**src/rtl/interrupt_controller.sv**
```systemverilog
// interrupt_controller
//   Prioritising interrupt controller in front of the processor core.
//   Rising edges on irq_in/nmi_in set pending flags; the lowest-index enabled
//   pending line is requested on INT, the non-maskable source on NMI. The core
//   acknowledges with INA, software retires with eoi. One level of NMI nesting
//   over a maskable handler is supported.
//
// Ports
//   clk, rst_n            clock, asynchronous active-low reset
//   irq_in[NUM_IRQ]       maskable request lines (rising-edge sensitive)
//   nmi_in                non-maskable request (rising-edge sensitive)
//   mask_we, mask_wdata   mask register write (bit=1 enables a line)
//   eoi                   end-of-interrupt pulse from software
//   INA                   acknowledge from the core
//   INT, NMI              requests to the core
//   INTD                  high while any interrupt is in service
//   irq_id                ID of the acknowledged maskable source
//   pending               pending register (status)
//
// Build option
//   IRQ_SYNC_EN  when defined, irq_in/nmi_in pass through a two-flop
//                synchroniser before edge detection (adds 2 cycles latency).
module interrupt_controller #(
  parameter int NUM_IRQ = 8,
  parameter int ID_W    = 3
) (
  input  logic               clk,
  input  logic               rst_n,
  input  logic [NUM_IRQ-1:0] irq_in,
  input  logic               nmi_in,
  input  logic               mask_we,
  input  logic [NUM_IRQ-1:0] mask_wdata,
  input  logic               eoi,
  input  logic               INA,
  output logic               INT,
  output logic               NMI,
  output logic               INTD,
  output logic [ID_W-1:0]    irq_id,
  output logic [NUM_IRQ-1:0] pending
);

  typedef enum logic [2:0] {IDLE, REQ_INT, REQ_NMI, SVC_INT, SVC_NMI} state_t;

  state_t             state, state_nx;
  logic [NUM_IRQ-1:0] irq_s, irq_prev, mask, irq_set, irq_clr, eligible;
  logic               nmi_s, nmi_prev, nmi_pend, nmi_set, nmi_clr;
  logic               nest, nest_nx;
  logic [ID_W-1:0]    winner, winner_nx, arb_id, irq_id_nx;
  logic               int_nx, nmi_nx, intd_nx, any_eligible;

`ifdef IRQ_SYNC_EN
  logic [NUM_IRQ-1:0] irq_meta;
  logic               nmi_meta;

  always_ff @(posedge clk or negedge rst_n) begin
    if (!rst_n) begin
      irq_meta <= '0;
      irq_s    <= '0;
      nmi_meta <= 1'b0;
      nmi_s    <= 1'b0;
    end else begin
      irq_meta <= irq_in;
      irq_s    <= irq_meta;
      nmi_meta <= nmi_in;
      nmi_s    <= nmi_meta;
    end
  end
`else
  always_comb begin
    irq_s = irq_in;
    nmi_s = nmi_in;
  end
`endif

  always_comb begin
    irq_set      = irq_s & ~irq_prev;
    nmi_set      = nmi_s & ~nmi_prev;
    eligible     = pending & mask;
    any_eligible = |eligible;
  end

  // Scan from the top down so the lowest set index is the last one written.
  always_comb begin
    arb_id = '0;
    for (int unsigned i = NUM_IRQ; i > 0; i--) begin
      if (eligible[i-1]) arb_id = ID_W'(i - 1);
    end
  end

  always_comb begin
    state_nx  = state;
    int_nx    = INT;
    nmi_nx    = NMI;
    intd_nx   = INTD;
    irq_id_nx = irq_id;
    winner_nx = winner;
    nest_nx   = nest;
    irq_clr   = '0;
    nmi_clr   = 1'b0;
    unique case (state)
      IDLE: begin
        if (nmi_pend) begin
          nmi_nx   = 1'b1;
          state_nx = REQ_NMI;
        end else if (any_eligible) begin
          int_nx    = 1'b1;
          winner_nx = arb_id;
          state_nx  = REQ_INT;
        end
      end
      // An acknowledge arriving together with a new NMI is honoured first;
      // the NMI then preempts from SVC_INT as a nested request.
      REQ_INT: begin
        if (INA) begin
          int_nx          = 1'b0;
          irq_id_nx       = winner;
          irq_clr[winner] = 1'b1;
          intd_nx         = 1'b1;
          state_nx        = SVC_INT;
        end else if (nmi_pend) begin
          int_nx   = 1'b0;
          nmi_nx   = 1'b1;
          state_nx = REQ_NMI;
        end
      end
      REQ_NMI: begin
        if (INA) begin
          nmi_nx   = 1'b0;
          nmi_clr  = 1'b1;
          intd_nx  = 1'b1;
          state_nx = SVC_NMI;
        end
      end
      SVC_INT: begin
        if (nmi_pend) begin
          nest_nx  = 1'b1;
          nmi_nx   = 1'b1;
          state_nx = REQ_NMI;
        end else if (eoi) begin
          intd_nx  = 1'b0;
          state_nx = IDLE;
        end
      end
      SVC_NMI: begin
        if (eoi) begin
          if (nest) begin
            nest_nx  = 1'b0;
            state_nx = SVC_INT;
          end else begin
            intd_nx  = 1'b0;
            state_nx = IDLE;
          end
        end
      end
      default: state_nx = IDLE;
    endcase
  end

  always_ff @(posedge clk or negedge rst_n) begin
    if (!rst_n) begin
      state    <= IDLE;
      INT      <= 1'b0;
      NMI      <= 1'b0;
      INTD     <= 1'b0;
      irq_id   <= '0;
      winner   <= '0;
      nest     <= 1'b0;
      pending  <= '0;
      nmi_pend <= 1'b0;
      mask     <= '0;
      irq_prev <= '0;
      nmi_prev <= 1'b0;
    end else begin
      state    <= state_nx;
      INT      <= int_nx;
      NMI      <= nmi_nx;
      INTD     <= intd_nx;
      irq_id   <= irq_id_nx;
      winner   <= winner_nx;
      nest     <= nest_nx;
      // Set wins over a clear on the same bit.
      pending  <= (pending & ~irq_clr) | irq_set;
      nmi_pend <= (nmi_pend & ~nmi_clr) | nmi_set;
      if (mask_we) mask <= mask_wdata;
      irq_prev <= irq_s;
      nmi_prev <= nmi_s;
    end
  end

endmodule

```
**config.mk**
```make
export PLATFORM = ihp-sg13g2
export DESIGN_NAME = interrupt_controller
export DESIGN_NICKNAME = d
export VERILOG_FILES = /design/src/rtl/interrupt_controller.sv
export SDC_FILE = /design/constraint.sdc
export NUM_CORES = 1
export LEC_CHECK = 0
export ABC_AREA = 1
export BUFFER_PORTS_ARGS = -buffer_cell sg13g2_buf_2
export CORE_ASPECT_RATIO = 1.25
export CORE_MARGIN = 20
export CORE_UTILIZATION = 50
export DETAILED_ROUTE_END_ITERATION = 10
export PLACE_DENSITY = 0.75
export SLEW_MARGIN = 20
export SYNTH_ARGS = -nofsm -noshare
export SYNTH_HDL_FRONTEND = slang
export SYNTH_SLANG_ARGS = --single-unit
export TNS_END_PERCENT = 50
```
**constraint.sdc**
```tcl
create_clock -name clk -period 1.1 [get_ports clk]
set_input_delay 0.22 -clock clk [delete_from_list [all_inputs] [get_ports clk]]
set_output_delay 0.22 -clock clk [all_outputs]
set_load 0.05 [all_outputs]
```
==> flow_metrics.env, run 1 <==
export IMPL_status="finished, final reports clean"
export IMPL_combinationalPowerShare_pct=24.8
export IMPL_clkTransAtPathRegs_ps=40
export IMPL_ys_seq_area_share_pct=60.07
export IMPL_crit_end="pending[5]"
export IMPL_drv_cap=0
export IMPL_synthCells=185
export IMPL_final_cell_mix="nand2_1 (47), dfrbpq_1 (39), buf_2 (35)"
export IMPL_post_route_drc_count=0
export IMPL_drt_iter0_markers=53
export IMPL_p_int_mw=2.896
export IMPL_io_pins=36
export IMPL_viasPerCell=5.444
export IMPL_fmax_mhz=975.2
export IMPL_gr_usage_all_layers_pct=5.451
export IMPL_die_h_um=129.2
export IMPL_r2r_cells=7
export IMPL_fin_nets=262
export IMPL_p_seq_share_pct=60.3
export IMPL_die_area_um2=14380
export IMPL_final_common_cell="nand2_1"
export IMPL_clockBufferDepth=2
export IMPL_worstPathRequired_ps=1200
export IMPL_start_util_pct=53.84
export IMPL_p_sw_mw=1.058
export IMPL_drv_slew=0
export IMPL_tightestPinTransition_ps=215.3
export IMPL_diodes=0
export IMPL_postCtsHoldBufs=0
export IMPL_avgSynthCellArea_um2=17.19
export IMPL_relSlewSlack_pct=91.41
export IMPL_hpwl_mm=4.162
export IMPL_num_vias=1301
export IMPL_grt_start_max_net_pins=9
export IMPL_regToRegEndpoint="pending[5]"
export IMPL_r2r_start="state[1]"
export IMPL_cts_tree="done"
export IMPL_wirelength_mm=5.102
export IMPL_fp_dieW_um=111.3
export IMPL_crit_arrival_ps=1130
export IMPL_coreArea_um2=5908
export IMPL_fin_crit_sh_pct=93.22
export IMPL_switching_share_pct=26.75
export IMPL_synth_top_area_share_pct=60.07
export IMPL_ys_types=20
export IMPL_ant_nets=0
export IMPL_min_path_cells=1
export IMPL_crit_type="reg2reg"
export IMPL_ir_drop_uv=13330
export IMPL_hold_viol=0
export IMPL_r2r_slack_ps=70
export IMPL_pre_cts_slack_ps=56.37
export IMPL_metal2_length_mm=2.990
export IMPL_metal4WireLength_um=76
export IMPL_multi_input_area_um2=1094
export IMPL_num_fill_cells=316
export IMPL_row_count=22
export IMPL_power_density_nw_per_um2=1073
export IMPL_leakagePower_nw=158.8
export IMPL_power_mw=3.953
export IMPL_cts_inserted_buffers=9
export IMPL_drv_fanout=0
export IMPL_avgRoutedWirePerCell_um=21.35
export IMPL_cts_resized=0
export IMPL_yosysWarnings=1
export IMPL_fin_skew_ps=2.980
export IMPL_routabilityCongestion=0.5149
export IMPL_clock_latency_ps=220
export IMPL_grt_overflow=0
export IMPL_area_growth_pct=15.80
export IMPL_setup_ws_ps=74.60
export IMPL_grt_pass1_wl_mm=8.272
export IMPL_period_needed_ps=1025
export IMPL_fin_setup_tns_ps=0
export IMPL_h_tree_depth=3
export IMPL_startpoint_type="flip-flop"
export IMPL_syn_nets=207
export IMPL_ys_ff_latch=39
export IMPL_first_pass_iters=4
export IMPL_min_path_type="in2reg"
export IMPL_cp_end_kind="flip-flop"
export IMPL_syn_area_um2=3181
export IMPL_seq_area_um2=1911
export IMPL_crit_fanout=7
export IMPL_placement_io_buffers=35
export IMPL_setup_viol=0
export IMPL_power_frac_clock_pct=14.9
export IMPL_antenna_found_initial=0
export IMPL_ctsRootBufferMaster="buf_4"
export IMPL_yosysTopAreaCell="dfrbpq_1"
export IMPL_critical_path_startpoint="state[1]"
export IMPL_nWellTaps=0
export IMPL_drive_above_1_share_pct=22.18
export IMPL_wl_metal3_mm=2.035
export IMPL_first_global_vias=1371
export IMPL_cts_num_sinks=39
export IMPL_synthTopCellsByArea="dfrbpq_1 (60%), nand2_1 (11%), o21ai_1 (8.3%)"
[cell families (layout without fill, tap and decap cells)]
| family | count (synthesis) | after routing | share of synthesized area, % |
|---|---|---|---|
| AOI/OAI and AO/OA | 34 | 34 | 9.698 |
| buffers and inverters | 26 | 80 | 5.533 |
| DFF | 39 | 39 | 60.07 |
| muxes | 8 | 8 | 4.564 |
| and+or+nand+nor | 78 | 78 | 20.14 |
[layer usage]
layer | GRT usage (%) | part of all wire [%]
Metal5 | 0 | 0
Metal4 | 0 | 1.5
Metal2 | 14.53 | 59
Metal3 | 8.200 | 40
[state kept, by name, summed over array words and instances, names as in the netlist]
signal,count
pending,8
nmi_pend,1
nest,1
irq_id,3
INT,1
nmi_prev,1
state,3
winner,3
irq_prev,8
INTD,1
mask,8
NMI,1
[area by class of cell]
cell class | count | share of cell area, %
sequential | 39 | 51.87
multi-input combinational | 120 | 29.70
timing repair buffer | 47 | 11.18
clock buffer | 9 | 3.547
inverter | 23 | 3.547
clock inverter | 1 | 0.1478
[what timing repair did]
action / CTS / global route
endpoints found under the setup margin: 0 / 9
setup buffers: 0 / 1
hold endpoints to repair: 0 / 0
[how the worst min path moves through the flow]
| stage | slack, ps | start | end |
|---|---|---|---|
| after floorplan | 240 | nmi_prev | nmi_pend |
| after global placement | 250 | irq_prev[4] | pending[4] |
| after detailed placement | 250 | irq_prev[3] | pending[3] |
| after CTS | 80 | irq_in[2] | irq_prev[2] |
| after global routing | 60 | nmi_in | nmi_prev |
| final | 90 | irq_in[6] | irq_prev[6] |
[worst max-delay path, cell delays in order, from the launching register on]
cell	delay, ps
dfrbpq_1	220
nor2_2	150
nand3_1	130
buf_4	110
inv_4	30
nand2_2	90
o21ai_1	110
o21ai_1	60
[power by group through the flow]
stage	sequential (mW)	combinational (mW)	clock [mW]
global route	2.41	1.10	0.664
finish	2.39	0.980	0.589
CTS	2.39	0.980	0.610
floorplan	2.55	0.573	0
detailed placement	2.41	0.974	0
global placement	2.40	0.973	0
[cell usage after synthesis (all sizes together)]
| library cell | instances |
|---|---|
| nand2 | 50 |
| dfrbpq | 39 |
| o21ai | 29 |
| inv | 23 |
| nand3 | 11 |
| mux2 | 8 |
| nor2 | 8 |
| a21oi | 5 |
| buf | 3 |
| nand2b | 2 |
| nand3b | 2 |
| nand4 | 2 |
| nor2b | 2 |
| nor3 | 1 |
[stage by stage]
| stage | hold slack, ps | utilization [%] | cells | cell area (um^2) |
|---|---|---|---|---|
| final | 92.18 | 62.35 | 239 | 3683 |
| after global routing | 63.90 | 62.35 | 239 | 3683 |
| after CTS | 79.66 | 62.10 | 238 | 3669 |
| after detailed placement | 250.6 | 59.80 | 228 | 3533 |
| after global placement | 246.6 | 59.80 | 228 | 3533 |
| after floorplan | 244.4 | - | 185 | 3181 |
(Power assumes the default switching activity.)
==> inputs of run 2 (changes only) <==
==> constraint.sdc (replaced) <==
create_clock -name clk -period 1.1 [get_ports clk]
set_input_delay 0.055 -clock clk [delete_from_list [all_inputs] [get_ports clk]]
set_output_delay 0.055 -clock clk [all_outputs]
set_load 0.05 [all_outputs]
==> flow_metrics.env, run 2 (synthesis results as in run 1) <==
export IMPL_status="finished, final reports clean"
export IMPL_seq_area_um2=1911
export IMPL_first_global_vias=1416
export IMPL_multi_input_area_um2=1094
export IMPL_switching_share_pct=27.12
export IMPL_area_growth_pct=20.19
export IMPL_critPathTopFamily="simple AND/OR/NAND/NOR gates"
export IMPL_clock_latency_ps=220
export IMPL_final_common_cell="nand2_1"
export IMPL_fp_dieW_um=111.3
export IMPL_rsz0062_at_grt="no"
export IMPL_tightestPinTransition_ps=218.4
export IMPL_cp_end_kind="flip-flop"
export IMPL_setup_viol=0
export IMPL_cp_cell_sequence="nor2_2 -> nand3_1 -> buf_4 -> inv_4 -> nand2b_2 -> o21ai_1 -> o21ai_1"
export IMPL_crit_type="reg2reg"
export IMPL_row_count=22
export IMPL_hold_viol=0
export IMPL_drt_iter0_markers=66
export IMPL_cts_resized=0
export IMPL_clockBufferDepth=2
export IMPL_final_cell_mix="nand2_1 (47), dfrbpq_1 (39), buf_2 (35)"
export IMPL_holdWs_ps=3.056
export IMPL_min_path_type="in2reg"
export IMPL_avgRoutedWirePerCell_um=22.19
export IMPL_grt_start_max_net_pins=9
export IMPL_pre_cts_slack_ps=62.49
export IMPL_placement_io_buffers=35
export IMPL_num_vias=1367
export IMPL_hpwl_mm=4.298
export IMPL_relSlewSlack_pct=91.29
export IMPL_drive_above_1_share_pct=21.46
export IMPL_metal4WireLength_um=53
export IMPL_period_needed_ps=997.9
export IMPL_top_regs="irq_prev x8, mask x8, pending x8"
export IMPL_drv_fanout=0
export IMPL_coreArea_um2=5908
export IMPL_combinationalPowerShare_pct=25.2
export IMPL_max_stage_delay_ps=220
export IMPL_die_h_um=129.2
export IMPL_grt_pass1_wl_mm=8.834
export IMPL_cpMaxStageDelayCell="dfrbpq_1"
export IMPL_worstPathRequired_ps=1210
export IMPL_drv_cap=0
export IMPL_clkTransAtPathRegs_ps=40
export IMPL_nWellTaps=0
export IMPL_routabilityCongestion=0.5102
export IMPL_ir_drop_uv=5455
export IMPL_h_tree_depth=3
export IMPL_fin_setup_tns_ps=0
export IMPL_power_frac_clock_pct=15.0
export IMPL_wl_metal3_mm=2.128
export IMPL_io_pins=36
export IMPL_fin_area_um2=3823
export IMPL_power_density_nw_per_um2=1045
export IMPL_holdCritStartpoint="eoi"
export IMPL_p_seq_share_pct=59.7
export IMPL_critical_path_startpoint="state[1]"
export IMPL_viasPerCell=5.534
export IMPL_gr_usage_all_layers_pct=5.714
export IMPL_crit_fanout=7
export IMPL_drv_slew=0
export IMPL_critPathBufInv=2
export IMPL_cts_inserted_buffers=9
export IMPL_crit_top_cell="o21ai_1"
export IMPL_fin_nets=270
export IMPL_start_util_pct=53.84
export IMPL_crit_arrival_ps=1110
export IMPL_post_route_drc_count=0
export IMPL_startpoint_type="flip-flop"
export IMPL_die_area_um2=14380
export IMPL_setup_ws_ps=102.1
export IMPL_cts_tree="done"
export IMPL_p_int_mw=2.912
export IMPL_num_fill_cells=293
export IMPL_antenna_found_initial=0
export IMPL_ant_nets=0
export IMPL_p_sw_mw=1.084
export IMPL_r2r_start="state[1]"
export IMPL_metal2_length_mm=3.299
export IMPL_first_pass_iters=4
export IMPL_placed_area_um2=3525
export IMPL_ctsRootBufferMaster="buf_4"
export IMPL_wirelength_mm=5.481
export IMPL_fin_skew_ps=3.190
export IMPL_fmax_mhz=1002
export IMPL_grt_overflow=0
export IMPL_cts_num_sinks=39
export IMPL_fin_crit_sh_pct=90.72
export IMPL_leakagePower_nw=154.8
export IMPL_diodes=0
==> run 2: cell count changes in the layout (fill, tap and decap cells not counted), sizes merged <==
| cell | before | now |
|---|---|---|
| dlygate4sd3 | 0 | 9 |
| buf | 56 | 55 |
==> run 2: final timing paths <==
check | to | slack [ps] | cells after the start
min in group asynchronous | pending[0] | 60 | 1
worst max register to register | pending[2] | 100 | 7
max in group asynchronous | irq_id[2] | 750 | 2
worst min-delay path | state[2] | 3 | 2
worst min register to register | pending[3] | 260 | 1
worst max-delay path | pending[2] | 100 | 7
==> run 2: power groups by stage <==
stage | registers [mW] | logic, mW | clock network [mW]
finish | 2.39 | 1.01 | 0.601
floorplan | 2.55 | 0.573 | 0
global route | 2.41 | 1.12 | 0.674
CTS | 2.39 | 1.01 | 0.617
detailed placement | 2.41 | 0.979 | 0
global placement | 2.40 | 0.973 | 0
==> run 2: layout make-up <==
cell class	instances	share of cell area, %
Clock inverter	1	0.1424
Clock buffer	9	3.417
Inverter	23	3.417
Timing Repair Buffer	55	14.43
Multi-Input combinational cell	120	28.62
Sequential cell	39	49.98
==> run 2: what timing repair did <==
item	in CTS	in global routing
hold buffers	9	0
setup endpoints to repair	0	8
setup buffers	0	1
hold endpoints to repair	16	0
==> run 2: metal layers <==
| layer | vias up | global-route usage, % | part of all wire, % |
|---|---|---|---|
| Metal1 | 753 | - | - |
| Metal2 | 597 | 16.45 | 60 |
| Metal3 | 17 | 7.723 | 39 |
| Metal4 | 0 | 0 | 0.97 |
| Metal5 | - | 0 | 0 |
==> run 2: per-stage QoR <==
step	utilization (%)	std cells	power [mW]
floorplan	-	185	3.121
global placement	59.67	227	3.377
detailed placement	59.67	227	3.389
CTS	64.47	246	4.012
global route	64.71	247	4.203
finish	64.71	247	3.996
